### src/rtl/capture_ctrl_if.sv
// capture_ctrl_if
//  Buffer-side bus of the ADC capture sequencer: write strobe/address/select
//  toward the ping-pong buffer RAMs plus the host read-ownership handshake.
//  Signals:
//    buf_wr_en    write strobe to buffer buf_wr_sel (1-clk pulse)
//    buf_wr_addr  write address, valid with buf_wr_en
//    buf_wr_sel   buffer currently being written
//    rd_sel       buffer the host reads, always ~buf_wr_sel
//    ready        a completed, unread frame sits in rd_sel
//    host_lock    host is reading the rd_sel buffer
//  Modports: master = sequencer, slave = buffer/register-file side.
interface capture_ctrl_if #(
  parameter int ADDR_W = 10
) ();
  logic              buf_wr_en;
  logic [ADDR_W-1:0] buf_wr_addr;
  logic              buf_wr_sel;
  logic              rd_sel;
  logic              ready;
  logic              host_lock;

  modport master (
    output buf_wr_en, buf_wr_addr, buf_wr_sel, rd_sel, ready,
    input  host_lock
  );

  modport slave (
    input  buf_wr_en, buf_wr_addr, buf_wr_sel, rd_sel, ready,
    output host_lock
  );
endinterface

### src/rtl/capture_ctrl.sv
// capture_ctrl
//  Sequencer for the ping-pong ADC capture buffer. Arms on a comparator edge,
//  issues decimated write strobes/addresses, swaps buffers on frame
//  completion and arbitrates buffer ownership against the host read lock.
//  Ports:
//    clk, rst_n    system clock, asynchronous active-low reset
//    sample_vld    one-clk strobe per ADC sample (clk domain)
//    stable        front end stable; capture allowed only while 1
//    signal_in     asynchronous comparator input (2-FF synchronized here)
//    cfg_enable    continuous capture enable
//    cfg_edge      trigger edge: 0 rising, 1 falling
//    cfg_decim     keep 1 of (cfg_decim+1) samples
//    cfg_holdoff   sample strobes to wait after a frame before re-arming
//    ovr_clr       one-clk pulse clearing overrun
//    overrun       sticky: frame dropped or unread frame overwritten
//    frame_cnt     completed (swapped) frames, wraps
//    state_o       0 IDLE, 1 ARMED, 2 CAPTURE, 3 HOLDOFF
//    bus           buffer write / host handshake (master side)
module capture_ctrl #(
  parameter int ADDR_W    = 10,
  parameter int DECIM_W   = 8,
  parameter int HOLDOFF_W = 16,
  parameter int CNT_W     = 16
) (
  input  logic                 clk,
  input  logic                 rst_n,
  input  logic                 sample_vld,
  input  logic                 stable,
  input  logic                 signal_in,
  input  logic                 cfg_enable,
  input  logic                 cfg_edge,
  input  logic [DECIM_W-1:0]   cfg_decim,
  input  logic [HOLDOFF_W-1:0] cfg_holdoff,
  input  logic                 ovr_clr,
  output logic                 overrun,
  output logic [CNT_W-1:0]     frame_cnt,
  output logic [1:0]           state_o,
  capture_ctrl_if.master       bus
);

  typedef enum logic [1:0] {
    IDLE    = 2'd0,
    ARMED   = 2'd1,
    CAPTURE = 2'd2,
    HOLDOFF = 2'd3
  } state_t;

  localparam logic [ADDR_W-1:0] LAST_ADDR = '1;

  state_t               state, state_nx;
  logic                 sig_s1, sig_s2, sig_q;
  logic                 trig;
  logic                 run_ok;
  logic                 wr_go;
  logic [ADDR_W-1:0]    addr;
  logic [DECIM_W-1:0]   decim_cnt;
  logic [HOLDOFF_W-1:0] hold_cnt;
  logic                 wr_en_p1;
  logic [ADDR_W-1:0]    wr_addr_p1;
  logic                 wr_sel;
  logic                 ready_r;
  logic                 host_lock_q;
  logic                 frame_done;
  logic                 swap;
  logic                 lock_fall;

  assign run_ok = cfg_enable & stable;

  // sig_s2 vs sig_q gives the edge one clk after the synchronizer, so the
  // FSM reacts on the third clk after the pin change.
  assign trig = cfg_edge ? (~sig_s2 & sig_q) : (sig_s2 & ~sig_q);

  // Completion is acted on the cycle after the last write strobe so the
  // buffer select is still stable while that final write lands.
  assign frame_done = wr_en_p1 & (wr_addr_p1 == LAST_ADDR);
  assign swap       = frame_done & ~bus.host_lock;
  assign lock_fall  = host_lock_q & ~bus.host_lock;

  always_comb begin
    state_nx = state;
    wr_go    = 1'b0;
    case (state)
      IDLE: begin
        if (run_ok) state_nx = ARMED;
      end
      ARMED: begin
        if (!run_ok)   state_nx = IDLE;
        else if (trig) state_nx = CAPTURE;
      end
      CAPTURE: begin
        if (!run_ok) begin
          state_nx = IDLE;
        end else if (sample_vld && (decim_cnt == '0)) begin
          wr_go = 1'b1;
          if (addr == LAST_ADDR) state_nx = HOLDOFF;
        end
      end
      HOLDOFF: begin
        if (!run_ok)                       state_nx = IDLE;
        else if (hold_cnt == cfg_holdoff)  state_nx = ARMED;
      end
      default: state_nx = IDLE;
    endcase
  end

  // Stage p0 -> p1: state, counters, registered write strobe
  always_ff @(posedge clk or negedge rst_n) begin
    if (!rst_n) begin
      state      <= IDLE;
      sig_s1     <= 1'b0;
      sig_s2     <= 1'b0;
      sig_q      <= 1'b0;
      addr       <= '0;
      decim_cnt  <= '0;
      hold_cnt   <= '0;
      wr_en_p1   <= 1'b0;
      wr_addr_p1 <= '0;
    end else begin
      state    <= state_nx;
      sig_s1   <= signal_in;
      sig_s2   <= sig_s1;
      sig_q    <= sig_s2;
      wr_en_p1 <= wr_go;
      if (wr_go) wr_addr_p1 <= addr;

      if (state == ARMED && state_nx == CAPTURE) begin
        addr      <= '0;
        decim_cnt <= '0;
      end else if (state == CAPTURE && run_ok && sample_vld) begin
        decim_cnt <= (decim_cnt == cfg_decim) ? '0 : decim_cnt + DECIM_W'(1);
        if (decim_cnt == '0) addr <= addr + ADDR_W'(1);
      end
      if (state_nx == IDLE) addr <= '0;

      if (state != HOLDOFF)  hold_cnt <= '0;
      else if (sample_vld)   hold_cnt <= hold_cnt + HOLDOFF_W'(1);
    end
  end

  // Stage p1 -> p2: buffer swap, ready/overrun flags, frame counter
  always_ff @(posedge clk or negedge rst_n) begin
    if (!rst_n) begin
      wr_sel      <= 1'b0;
      ready_r     <= 1'b0;
      overrun     <= 1'b0;
      frame_cnt   <= '0;
      host_lock_q <= 1'b0;
    end else begin
      host_lock_q <= bus.host_lock;
      if (swap) begin
        wr_sel    <= ~wr_sel;
        frame_cnt <= frame_cnt + CNT_W'(1);
      end
      // A completion coincident with the lock release still sets ready.
      if (swap)           ready_r <= 1'b1;
      else if (lock_fall) ready_r <= 1'b0;
      // Dropped frame (locked) or recycled unread frame; set beats clear.
      if (frame_done && (bus.host_lock || ready_r)) overrun <= 1'b1;
      else if (ovr_clr)                             overrun <= 1'b0;
    end
  end

  assign bus.buf_wr_en   = wr_en_p1;
  assign bus.buf_wr_addr = wr_addr_p1;
  assign bus.buf_wr_sel  = wr_sel;
  assign bus.rd_sel      = ~wr_sel;
  assign bus.ready       = ready_r;
  assign state_o         = state;

endmodule

### src/flat_wrapper.sv
// flat-port wrapper written by rule: the top's interface ports become plain ports
module capture_ctrl_flat 
#(
  parameter int ADDR_W    = 10,
  parameter int DECIM_W   = 8,
  parameter int HOLDOFF_W = 16,
  parameter int CNT_W     = 16
)
  (clk, rst_n, sample_vld, stable, signal_in, cfg_enable, cfg_edge, cfg_decim, cfg_holdoff, ovr_clr, overrun, frame_cnt, state_o, bus_buf_wr_en, bus_buf_wr_addr, bus_buf_wr_sel, bus_rd_sel, bus_ready, bus_host_lock);
  capture_ctrl_if #(.ADDR_W(ADDR_W)) bus_i ();
  input  logic clk;
  input  logic rst_n;
  input  logic sample_vld;
  input  logic stable;
  input  logic signal_in;
  input  logic cfg_enable;
  input  logic cfg_edge;
  input  logic [DECIM_W-1:0] cfg_decim;
  input  logic [HOLDOFF_W-1:0] cfg_holdoff;
  input  logic ovr_clr;
  output logic overrun;
  output logic [CNT_W-1:0] frame_cnt;
  output logic [1:0] state_o;
  output wire logic [$bits(bus_i.buf_wr_en)-1:0] bus_buf_wr_en;
  output wire logic [$bits(bus_i.buf_wr_addr)-1:0] bus_buf_wr_addr;
  output wire logic [$bits(bus_i.buf_wr_sel)-1:0] bus_buf_wr_sel;
  output wire logic [$bits(bus_i.rd_sel)-1:0] bus_rd_sel;
  output wire logic [$bits(bus_i.ready)-1:0] bus_ready;
  input wire logic [$bits(bus_i.host_lock)-1:0] bus_host_lock;
  assign bus_buf_wr_en = bus_i.buf_wr_en;
  assign bus_buf_wr_addr = bus_i.buf_wr_addr;
  assign bus_buf_wr_sel = bus_i.buf_wr_sel;
  assign bus_rd_sel = bus_i.rd_sel;
  assign bus_ready = bus_i.ready;
  assign bus_i.host_lock = bus_host_lock;
  capture_ctrl #(.ADDR_W(ADDR_W), .DECIM_W(DECIM_W), .HOLDOFF_W(HOLDOFF_W), .CNT_W(CNT_W)) u_core (.clk(clk), .rst_n(rst_n), .sample_vld(sample_vld), .stable(stable), .signal_in(signal_in), .cfg_enable(cfg_enable), .cfg_edge(cfg_edge), .cfg_decim(cfg_decim), .cfg_holdoff(cfg_holdoff), .ovr_clr(ovr_clr), .overrun(overrun), .frame_cnt(frame_cnt), .state_o(state_o), .bus(bus_i));
endmodule
### config.mk
export PLATFORM = ihp-sg13g2
export DESIGN_NAME = capture_ctrl_flat
export DESIGN_NICKNAME = d
export VERILOG_FILES = /design/src/rtl/capture_ctrl_if.sv /design/src/rtl/capture_ctrl.sv /design/src/flat_wrapper.sv
export SDC_FILE = /design/constraint.sdc
export NUM_CORES = 1
export LEC_CHECK = 0
export BUFFER_PORTS_ARGS = -buffer_cell sg13g2_buf_2
export CORE_MARGIN = 18
export CORE_UTILIZATION = 47
export DETAILED_ROUTE_END_ITERATION = 10
export PLACE_DENSITY = 0.66
export SLEW_MARGIN = 20
export SYNTH_ARGS = -nofsm -noshare
export SYNTH_HDL_FRONTEND = slang
export SYNTH_SLANG_ARGS = --single-unit
### constraint.sdc
create_clock -name clk -period 2.9 [get_ports clk]
set_input_delay 0 -clock clk [delete_from_list [all_inputs] [get_ports clk]]
set_output_delay 0 -clock clk [all_outputs]
set_load 0.01 [all_outputs]
[After elaboration in Yosys (flattened, before gate mapping)]
Cells that the tools add are included.
Storage, ports and cells
  flip-flop bits (word level): 70
  input port bits: 33
  logic and storage cells: 79
Operators by class
  $add $sub $neg: 4
  equality and inequality tests: 9
  multiplexer cells: 26
  bitwise gates (word level): 10
  reduce and logical (&&, ||, !) cells: 16
Operators by type and width (count)
  10-bit two-way mux: 4
  16-bit by 1-bit adder with 16-bit output (second input constant): 2
  16-bit two-way mux: 2
  8-bit two-way mux: 3
  10-bit == test (second input constant): 2
  16-bit == test: 1
  2-bit two-way mux: 8
  10-bit by 1-bit adder with 10-bit output (second input constant): 1
  8-bit by 1-bit adder with 8-bit output (second input constant): 1
  8-bit == test: 1
  8-bit zero test: 1
  1-bit two-way mux: 8
  2-bit case mux with 4 select lines: 1
  2-bit nonzero test: 4
  1-bit AND: 6
  2-bit == test (second input constant): 3
  3-bit nonzero test: 2
  1-bit logical AND: 5
  2-bit zero test: 2
  1-bit NOT: 4
  2-bit by 1-bit == test with 1-bit output (second input constant): 1
  2-bit != test (second input constant): 1
  2-bit AND reduction: 1
  1-bit logical OR: 1

[Longest topological paths before layout]
Gate-level depths: netlist of the first run.
  depth in word-level cells: 10
  depth in mapped cells: 8

[Least setup slack after synthesis of the first run]
Ideal clock, no wire load.
  path type: register -> register
  start: reg u_core.decim_cnt[0]
  end: reg u_core.addr[5]
  library setup time: 0.126 ns
  arrival time: 0.992 ns
  path slack: 1.782 ns
  cell stages (with the launch flop): 8
  cells stage by stage: dfrbpq_1 > or4_1 > or4_1 > buf_4 > inv_8 > buf_16 > nand4_1 > a21oi_1
Between the ends
  word-level cells in the longest chain between the ends: 9
  elaborated cells between the ends (all ways): 13
  classes of those cells: eq/ne: 1; mux: 5; reduce/logical: 7
RTL lines
  from (decl): RTL line capture_ctrl.sv:56  | logic [DECIM_W-1:0] decim_cnt;
  from (signal assigned): RTL line capture_ctrl.sv:130  | decim_cnt <= (decim_cnt == cfg_decim) ? '0 : decim_cnt + DECIM_W'(1);
  8-bit zero test *: RTL line capture_ctrl.sv:93, capture_ctrl.sv:131
  1-bit logical AND: RTL line capture_ctrl.sv:93  | end else if (sample_vld && (decim_cnt == '0)) begin
  2-bit two-way mux: RTL line capture_ctrl.sv:93
  2-bit two-way mux: RTL line capture_ctrl.sv:91  | if (!run_ok) begin
  2-bit case mux with 4 select lines: RTL line capture_ctrl.sv:82  | case (state)
  2-bit == test: RTL line capture_ctrl.sv:126  | if (state == ARMED && state_nx == CAPTURE) begin
  1-bit logical AND: RTL line capture_ctrl.sv:126
  3-bit nonzero test (no source line) or 10-bit two-way mux (tied branches)
  2-bit AND reduction (no source line) or 10-bit two-way mux (tied branches)
  to (signal assigned): RTL line capture_ctrl.sv:131  | if (decim_cnt == '0) addr <= addr + ADDR_W'(1);
  to (decl): RTL line capture_ctrl.sv:55  | logic [ADDR_W-1:0] addr;
Every way passes the cells marked *; elsewhere a longest branch is shown, timed or not.
A chain may end at the register's enable or synchronous reset.

[Worst setup path after layout of the first run]
  start: reg u_core.state[1] (netlist: u_core.state_o[1])
  end: reg u_core.wr_addr_p1[0] (netlist: u_core.bus.buf_wr_addr[0])
Between the ends
  word-level cells in the longest chain between the ends: 2
RTL lines
  from (decl): RTL line capture_ctrl.sv:50  | state_t state, state_nx;
  from (signal assigned): RTL line capture_ctrl.sv:119  | state <= state_nx;
  2-bit == test: RTL line capture_ctrl.sv:82
  1-bit two-way mux: RTL line capture_ctrl.sv:82
  to (signal assigned): RTL line capture_ctrl.sv:124  | if (wr_go) wr_addr_p1 <= addr;
  to (decl): RTL line capture_ctrl.sv:59  | logic [ADDR_W-1:0] wr_addr_p1;
Every way passes these cells.

==> results.toml, run 1 <==
[outcome]
failed_checks = "max-fanout violations"
status = "finished with violations"

[floorplan]
dieArea_um2 = 23600
well_tap_count = 0
core_um2 = 13300
die_w_um = 154
num_io_pins = 66
die_y_um = 154
rows = 30
initial_core_util = 0.489

[finish]
antenna_cells = 0
fill_cells = 717
finalNetCount = 487
drive_gt1_frac = 0.186
syn_to_final_growth_pct = 17.7

[yosys]
syn_area_per_cell_um2 = 18.3
synth_nets = 388
synth_cell_types = 30
syn_inst = 355
seq_area_frac_synth = 0.528
ys_seq_elements = 70
yosys_warnings = 1
syn_area_um2 = 6490

[routing]
routed_via_density = 5.97
first_pass_iters = 4
ant_nets = 0
route.metal4.wl_um = 123
vias = 2757
dr_wl_metal3_um = 4840
initialDrtViolationCount = 158
detail_route.wl_per_cell_um = 24.5
drt-total-wl_um = 11300
drc = 0
wl_metal2_um = 6360

[cts]
postCtsSetupRepairBufs = 0
clock-sinks = 70
cts_root_buf = "buf_4"
cts_buffers = 17
cts.repair.resized = 0
cts.clk_slew.worst_paths_ns = 0.03
ctsHoldBuffers = 7
clockBufferDepth = 2
clock_latency_ns = 0.33
cts_tree = "done"
cts_max_level = 4

[power]
vdd_drop_max_v = 0.00543
p_comb_frac = 0.039
clkPwrFrac = 0.329
leakage_nw = 392
p_sw_frac = 0.152
p_int_w = 0.00178
pwr_density_cell_nw_per_um2 = 275
seq_power_share = 0.631
p_sw_w = 0.000319

[global_route]
grt_util_all_layers = 0.0688
grt_start_max_net_pins = 17
grt_pass1_wl_um = 18400
first_global_vias = 2926
overflow = 0
grt_antenna_before_repair = 0

[critical_path]
critical_path_peak_fanout = 8
r2r-start = "u_core.state_o[1]"
worst_setup_path_start_kind = "flip-flop"
crit_arrival_ns = 1.89
critPathKind = "reg -> reg"
crit-reg2reg-capture = "u_core.bus.buf_wr_addr[0]"
ff2ff_path_depth = 8
r2r_setup_slack_ns = 1.23
cp-end-kind = "flip-flop"
required_ns = 3.11

[timing]
relSlewSlack = 0.802
finalHoldViolations = 0
finalClockSkew_ns = 0.00471
fin_ws_ns = 1.23
rsz0062_at_grt = "false"
drv_fanout = 1
period_minus_slack_ns = 1.67
final.setup.tns_ns = 0
setup_viol = 0
worstMarginPinSlew_ns = 0.497
period_share = 0.577
maxSlewViolCount = 0
fmax_mhz = 597

[flow_run]
cap_violations = 0

[place]
place_congestion = 0.491
hpwl_um = 8830
pre_cts_slack_ns = 1.26
portBuffers = 65

[worst_hold_path]
min_to = "u_core.state_o[1]"
min_from = "cfg_holdoff[13]"
hp-class = "in -> reg"
min_path_cells = 5
## cell type report
cell class | instances | area (µm²) | share of cell area
Clock buffer | 17 | 392 | 0.0513
Clock inverter | 10 | 54.4 | 0.00712
Inverter | 20 | 122 | 0.0159
Multi-Input combinational cell | 253 | 2800 | 0.366
Sequential cell | 70 | 3430 | 0.449
Timing Repair Buffer | 92 | 851 | 0.111
## cell families after synthesis
group,count (synthesis),share of synthesized area
flops,70,0.528
simple gates,149,0.225
buf+inv,32,0.0411
compound gates,39,0.0587
mux,3,0.00838
xor+xnor,62,0.139
## critical path, cell delays in order (launching register included)
cell and delay [ns]:
dfrbpq_1 0.24, nand3b_1 0.26, or4_1 0.35, buf_1 0.16, buf_1 0.15, buf_1 0.14, buf_1 0.15, nand2_1 0.07
o21ai_1 0.05
## placed cells by master, fill, tap and decap left out, types with 4 or more instances in the layout
| cell | synthesis | routed |
|---|---|---|
| and2_1 | 5 | 5 |
| dlygate4sd3_1 | 0 | 7 |
| buf_1 | 6 | 19 |
| nor4_1 | 15 | 15 |
| xor2_1 | 15 | 15 |
| inv_1 | 19 | 29 |
| nor2_1 | 21 | 21 |
| or4_1 | 6 | 6 |
| nand2b_1 | 5 | 5 |
| and4_1 | 5 | 5 |
| a21oi_1 | 13 | 13 |
| buf_8 | 0 | 16 |
| nor3_1 | 11 | 11 |
| buf_2 | 3 | 66 |
| nand4_1 | 24 | 24 |
| dfrbpq_1 | 70 | 70 |
| nand2_1 | 27 | 27 |
| nand3b_1 | 4 | 4 |
| xnor2_1 | 47 | 47 |
| o21ai_1 | 20 | 20 |
| or3_1 | 5 | 5 |
| nand3_1 | 13 | 13 |
## sequential cells by signal (all words and copies together), names as in the netlist
signal	cells
u_core.sig_s1	1
u_core.state_o	2
u_core.host_lock_q	1
u_core.frame_cnt	16
u_core.sig_q	1
u_core.sig_s2	1
u_core.bus.buf_wr_sel	1
u_core.hold_cnt	16
u_core.bus.ready	1
u_core.decim_cnt	8
u_core.overrun	1
u_core.bus.buf_wr_addr	10
u_core.bus.buf_wr_en	1
u_core.addr	10
## synth_stat cells, drive strengths merged
| cell | n | area, µm² |
|---|---|---|
| o21ai | 20 | 181 |
| xnor2 | 47 | 682 |
| xor2 | 15 | 218 |
| a21o | 3 | 38.1 |
| nand2b | 5 | 45.4 |
| nor4 | 17 | 207 |
| a221oi | 3 | 43.5 |
| or4 | 6 | 87.1 |
| and2 | 5 | 45.4 |
| nand3b | 4 | 50.8 |
| a21oi | 13 | 118 |
| mux2 | 3 | 54.4 |
| and4 | 5 | 72.6 |
| and3 | 2 | 25.4 |
| nor3 | 11 | 99.8 |
| or2 | 2 | 18.1 |
| nand2 | 27 | 196 |
| nor2b | 2 | 18.1 |
| dfrbpq | 70 | 3430 |
| nand3 | 13 | 118 |
| nand4 | 24 | 261 |
| inv | 20 | 122 |
| buf | 12 | 145 |
| or3 | 5 | 63.5 |
| nor2 | 21 | 152 |
## power by group through the flow
stage | clock network (W) | logic (W) | registers [W]
2_1_floorplan | 0 | 0.0000300 | 0.00134
3_3_place_gp | 0 | 0.0000763 | 0.00134
3_5_place_dp | 0 | 0.0000774 | 0.00134
4_1_cts | 0.000707 | 0.0000836 | 0.00133
5_1_grt | 0.000752 | 0.0000911 | 0.00133
6_report | 0.000691 | 0.0000829 | 0.00133
## worst max path at each step
stage	end	startpoint	slack [ns]	cells after the start
global route	u_core.bus.buf_wr_addr[8]	u_core.state_o[1]	1.04	7
finish	u_core.bus.buf_wr_addr[0]	u_core.state_o[1]	1.23	8
global placement	u_core.bus.buf_wr_addr[8]	u_core.state_o[1]	1.32	8
detailed placement	u_core.bus.buf_wr_addr[8]	u_core.state_o[1]	1.26	7
floorplan	u_core.addr[5]	u_core.decim_cnt[0]	1.78	7
CTS	u_core.bus.buf_wr_addr[8]	u_core.state_o[1]	1.23	7
## per-layer routing
metal   GRT usage  share of wire
Metal2      0.181           0.56
Metal3      0.104           0.43
Metal4          0          0.011
Metal5          0              0
## through the flow
step | hold slack [ns] | instance area [µm²] | cells | total power (W) | util
CTS | 0.0185 | 7640 | 462 | 0.00212 | 0.576
floorplan | 0.0322 | 6490 | 355 | 0.00137 | -
global placement | 0.0912 | 7080 | 428 | 0.00141 | 0.533
finish | 0.0264 | 7640 | 462 | 0.00210 | 0.576
detailed placement | 0.0917 | 7080 | 428 | 0.00142 | 0.533
global route | 0.0325 | 7640 | 462 | 0.00217 | 0.576
Note: power is estimated with default switching activity, not from simulation.
==> inputs of run 2 (changes only) <==
- ABC_AREA: not set -> 1
- clock period: 2.9 -> 1.64 ns (I/O delays scaled with it)
==> run 2 against run 1 <==
Against the previous run:
- the run still ends with max-fanout violations unresolved
- first-iteration DRC count up 20%
- fmax grew 15%
- cell area fell by 0.69%
- count of clock-buffer cells in the layout stayed put
- total power grew 81%
- worst hold slack got worse by 0.0097 ns
- flip-flop and latch count is the same
- clock skew fell by 0.0020 ns
- wire length is 2.7% lower
- critical path type unchanged
- largest cell class unchanged
- largest power group unchanged
==> results.toml, run 2 <==
[place]
portBuffers = 65
placed_area_um2 = 6990
hpwl_um = 8530
place_congestion = 0.510
pre_cts_slack_ns = 0.159

[floorplan]
well_tap_count = 0
die_y_um = 152
initial_core_util = 0.482
die_w_um = 152
core_um2 = 13100
rows = 30
dieArea_um2 = 23000
num_io_pins = 66

[finish]
finalNetCount = 534
fill_cells = 724
antenna_cells = 0
top_regs = "u_core.frame_cnt: 16 flops, u_core.hold_cnt: 16 flops"
final_common_cell = "dfrbpq_1"
final_cell_mix = "dfrbpq_1, inv_1, buf_2"
fin_util = 0.581
fin_area_um2 = 7590
drive_gt1_frac = 0.204
syn_to_final_growth_pct = 20.5

[outcome]
failed_checks = "max-fanout violations"
status = "finished with violations"

[cts]
clock_latency_ns = 0.33
cts.clk_slew.worst_paths_ns = 0.03
cts_max_level = 4
clockBufferDepth = 2
cts_root_buf = "buf_4"
cts_tree = "done"
cts_buffers = 17
clock-sinks = 70

[routing]
drc = 0
first_pass_iters = 4
ant_nets = 0
vias = 2837
initialDrtViolationCount = 189
routed_via_density = 5.57
detail_route.wl_per_cell_um = 21.7
drt-total-wl_um = 11000

[timing]
relSlewSlack = 0.870
period_minus_slack_ns = 1.45
fmax_mhz = 688
final.setup.tns_ns = 0
period_share = 0.886
rsz0062_at_grt = "false"
finalHoldViolations = 0
finalClockSkew_ns = 0.00266
maxSlewViolCount = 0
drv_fanout = 1
fin_ws_ns = 0.186
setup_viol = 0
worstMarginPinSlew_ns = 0.325

[critical_path]
critPathKind = "reg -> reg"
cp_cell_sequence = "nand3_1 > nor2b_2 > nand4_1 > nor3_2 > nand4_1 > buf_2 > nor3_2 > nand2_1 > xnor2_1"
crit_arrival_ns = 1.67
required_ns = 1.85
crit_path_top_delay_cell = "dfrbpq_1"
worstPathBufferInverterCount = 1
worst_setup_path_start_kind = "flip-flop"
slowest_delay_ns = 0.23
critical_path_peak_fanout = 5
cp-end-kind = "flip-flop"
critPathTopFamily = "simple AND/OR/NAND/NOR gates"

[global_route]
overflow = 0
grt_util_all_layers = 0.0688
first_global_vias = 3037
grt_pass1_wl_um = 18400
grt_antenna_before_repair = 0
grt_start_max_net_pins = 17

[yosys]
synth_most_common_cell = "dfrbpq_1"
syn_area_per_cell_um2 = 16.0
syn_area_um2 = 6300
syn_inst = 394
synth-main-ff-cell = "dfrbpq_1"
synthTopCellsByArea = "dfrbpq_1, nor2_1, nor3_1"
synth_cell_types = 29
ys_seq_elements = 70
yosysTopAreaCell = "dfrbpq_1"
seq_area_frac_synth = 0.544
yosys_warnings = 1
synth_top_cell_area_share = 0.544
synth_nets = 427
ys_top_cells_by_count = "dfrbpq_1, inv_1, nor2_1, nand2_1, nor3_1"

[worst_hold_path]
hp-class = "in -> reg"

[power]
pwr_density_cell_nw_per_um2 = 502
leakage_nw = 377
vdd_drop_max_v = 0.00856

[flow_run]
cap_violations = 0
run 2: cell count changes after synthesis, sizes merged, moves of 12 or more:
| cell | change |
|---|---|
| nor4 | -12 |
| inv | +41 |
| nand2 | +19 |
| nor3 | +32 |
| nor2 | +29 |
| xnor2 | -26 |
run 2: where the power goes:
part           internal (W)  switching [W]
registers           0.00236      0.0000319
clock network      0.000752       0.000472
logic             0.0000933       0.000102
run 2: what timing repair did:
action                                  in CTS  in global routing
resized for setup                            0                  1
hold buffers                                 8                  0
endpoints found under the setup margin       0                  2
endpoints found under the hold margin       16                  0
setup buffers                                0                  2
run 2: worst reg2reg max path: cells and delay by family, from the launching register on:
family	cells	stage delay, ns
xor+xnor	1	0.10
buf+inv	1	0.12
flops	1	0.23
simple gates	7	0.89
run 2: final timing paths:
check / from / endpoint / slack [ns] / depth (start not counted)
worst max register to register: u_core.frame_cnt[0] / u_core.frame_cnt[14] / 0.19 / 9
max in group asynchronous: rst_n / u_core.hold_cnt[4] / 0.82 / 4
worst max-delay path: u_core.frame_cnt[0] / u_core.frame_cnt[14] / 0.19 / 9
worst min register to register: u_core.sig_s1 / u_core.sig_s2 / 0.20 / 0
worst min-delay path: cfg_edge / u_core.state_o[0] / 0.02 / 5
min in group asynchronous: rst_n / u_core.hold_cnt[15] / 0.26 / 2
run 2: cells by family after synthesis:
kind of cell / synth area share
flip-flops: 0.544
multiplexers: 0.00288
AND/OR/NAND/NOR: 0.282
buffers and inverters: 0.0593
AO/OA/AOI/OAI: 0.0475
XOR/XNOR: 0.0645
run 2: layout make-up:
type	count	area, µm²	share of cell area
flip-flops and latches	70	3430	0.452
multi-input cells	259	2510	0.331
repair buffers	92	862	0.114
clock buffers	17	392	0.0516
inverters	61	345	0.0454
clock inverters	10	54.4	0.00717
run 2: through the flow:
step,hold WS (ns),power [W],std cells
after floorplan,0.0322,0.00251,394
after global placement,0.0915,0.00260,472
after detailed placement,0.0926,0.00260,472
after CTS,0.00836,0.00384,507
after global routing,0.0248,0.00394,509
final,0.0168,0.00381,509
run 2: per-layer routing:
metal | GRT usage | part of all wire | vias up | wire, µm
Metal1 | - | - | 1565 | -
Metal2 | 0.167 | 0.51 | 1232 | 5610
Metal3 | 0.112 | 0.47 | 40 | 5190
Metal4 | 0.00197 | 0.020 | 0 | 224
Metal5 | 0 | 0 | - | 0
==> inputs of run 3 (changes only) <==
- CORE_UTILIZATION: 47 -> 40
- PLACE_DENSITY: 0.66 -> 0.57
==> run 3 against run 2 <==
Against the previous run:
- the run still ends with max-fanout violations unresolved
- wire length up 2.5%
- non-clock buffer count is 2 higher
- sequential power barely moved
- cell area rose by 0.12%
- flip-flop and latch count unchanged
- sequential share of layout area fell by 0.054 points
- register-to-register slack about the same
- worst hold slack improved by 0.012 ns
- die area rose by 13%
- clock power about the same
- critical path depth increased by 1
- total power increased by 0.34%
- critical endpoint is now u_core.hold_cnt[14]
- largest cell class unchanged
- largest power group unchanged
==> results.toml, run 3 (synthesized netlist as in run 2, its figures left out) <==
[outcome]
status = "finished with violations"
failed_checks = "max-fanout violations"

[critical_path]
ff2ff_path_depth = 10
cp_cell_sequence = "nand2_2 > nor3_2 > nand4_1 > nor3_2 > nand3_1 > nor3_2 > nand2_2 > nor2_2 > nand2_1 > nor2b_1"
r2r_setup_slack_ns = 0.19
crit-reg2reg-capture = "u_core.hold_cnt[14]"
slowest_delay_ns = 0.22
required_ns = 1.86
cpMostUsedCell = "nor3_2"
path_depth = 10
worst_setup_path_start_kind = "flip-flop"
cp-startpoint = "u_core.hold_cnt[0]"
crit_arrival_ns = 1.67
critPathTopFamily = "simple AND/OR/NAND/NOR gates"
critical_path_peak_fanout = 4
r2r-start = "u_core.hold_cnt[0]"
cp-end-kind = "flip-flop"
crit_end = "u_core.hold_cnt[14]"
crit_path_top_delay_cell = "dfrbpq_1"
worstPathBufferInverterCount = 0
critPathKind = "reg -> reg"

[global_route]
first_global_vias = 3077
grt_start_max_net_pins = 17
grt_util_all_layers = 0.0619
overflow = 0
grt_antenna_before_repair = 0
grt_pass1_wl_um = 18600

[power]
leakage_nw = 500
vdd_drop_max_v = 0.00569
pwr_density_cell_nw_per_um2 = 503

[finish]
drive_gt1_frac = 0.198
final_common_cell = "dfrbpq_1"
antenna_cells = 0
syn_to_final_growth_pct = 20.6
top_regs = "u_core.frame_cnt: 16 flops, u_core.hold_cnt: 16 flops"
final_cell_mix = "dfrbpq_1, inv_1, buf_2"
finalNetCount = 536
fill_cells = 906
fin_area_um2 = 7600

[routing]
ant_nets = 0
detail_route.wl_per_cell_um = 22.1
routed_via_density = 5.59
vias = 2856
drt-total-wl_um = 11300
first_pass_iters = 4
drc = 0
initialDrtViolationCount = 106

[worst_hold_path]
hp-class = "in -> reg"

[floorplan]
dieArea_um2 = 26100
die_w_um = 162
rows = 32
well_tap_count = 0
core_um2 = 15100
initial_core_util = 0.417
die_y_um = 162
num_io_pins = 66

[timing]
period_minus_slack_ns = 1.45
maxSlewViolCount = 0
setup_viol = 0
period_share = 0.884
worstMarginPinSlew_ns = 0.272
fmax_mhz = 690
relSlewSlack = 0.892
rsz0062_at_grt = "false"
drv_fanout = 1
finalHoldViolations = 0
finalClockSkew_ns = 0.00377
fin_worst_hold_slack_ns = 0.0283
final.setup.tns_ns = 0

[cts]
clock-sinks = 70
clock_latency_ns = 0.33
cts_tree = "done"
clockBufferDepth = 2
cts_max_level = 4
cts.repair.resized = 0
cts_root_buf = "buf_4"
cts.clk_slew.worst_paths_ns = 0.03
cts_buffers = 17
ctsHoldBuffers = 9
postCtsSetupRepairBufs = 0

[place]
hpwl_um = 8920
portBuffers = 65
place_congestion = 0.528
placed_area_um2 = 7010

[flow_run]
cap_violations = 0
[run 3: changes by cell type in the layout (fill, tap and decap cells not counted)]
cell / change
dlygate4sd3_1: +1
buf_2: -2
nor4_1: +1
buf_1: +3
nor4_2: -1
[run 3: how the worst min path moves through the flow]
| stage | cells past startpoint | from | slack (ns) | endpoint |
|---|---|---|---|---|
| 3_3_place_gp | 1 | signal_in | 0.09 | u_core.sig_s1 |
| 4_1_cts | 5 | cfg_edge | 0.01 | u_core.state_o[0] |
| 5_1_grt | 5 | cfg_edge | 0.03 | u_core.state_o[0] |
| 2_1_floorplan | 0 | bus_host_lock | 0.03 | u_core.host_lock_q |
| 6_report | 5 | cfg_edge | 0.03 | u_core.state_o[0] |
| 3_5_place_dp | 1 | signal_in | 0.09 | u_core.sig_s1 |
[run 3: worst min-delay path: stages]
cell	delay, ns
buf_2	0.06
inv_1	0.04
o21ai_1	0.06
nand3_1	0.05
a21o_1	0.10
[run 3: layout make-up]
| class | instances | area, µm² | area share |
|---|---|---|---|
| multi-input cells | 259 | 2500 | 0.329 |
| repair buffers | 94 | 882 | 0.116 |
| inverters | 61 | 345 | 0.0454 |
| clock inverters | 10 | 54.4 | 0.00716 |
| clock buffers | 17 | 392 | 0.0516 |
| flip-flops and latches | 70 | 3430 | 0.451 |
[run 3: where the power goes]
group | switching, W | total, W | internal (W)
registers | 0.0000343 | 0.00239 | 0.00236
logic | 0.000104 | 0.000198 | 0.0000948
clock network | 0.000480 | 0.00123 | 0.000752
total | 0.000618 | 0.00382 | 0.00320
[run 3: per-stage QoR]
step,instances,power (W),utilization,setup slack (ns)
CTS,511,0.00385,0.503,0.200
global route,511,0.00395,0.503,0.0177
global placement,475,0.00260,0.464,0.193
finish,511,0.00382,0.503,0.190
floorplan,394,0.00251,-,0.374
detailed placement,475,0.00260,0.464,0.168
[run 3: layer usage]
| layer | part of all wire | global-route usage | wire length [µm] |
|---|---|---|---|
| Metal2 | 0.51 | 0.147 | 5720 |
| Metal3 | 0.49 | 0.105 | 5510 |
| Metal4 | 0.0069 | 0 | 78 |
| Metal5 | 0 | 0 | 0 |
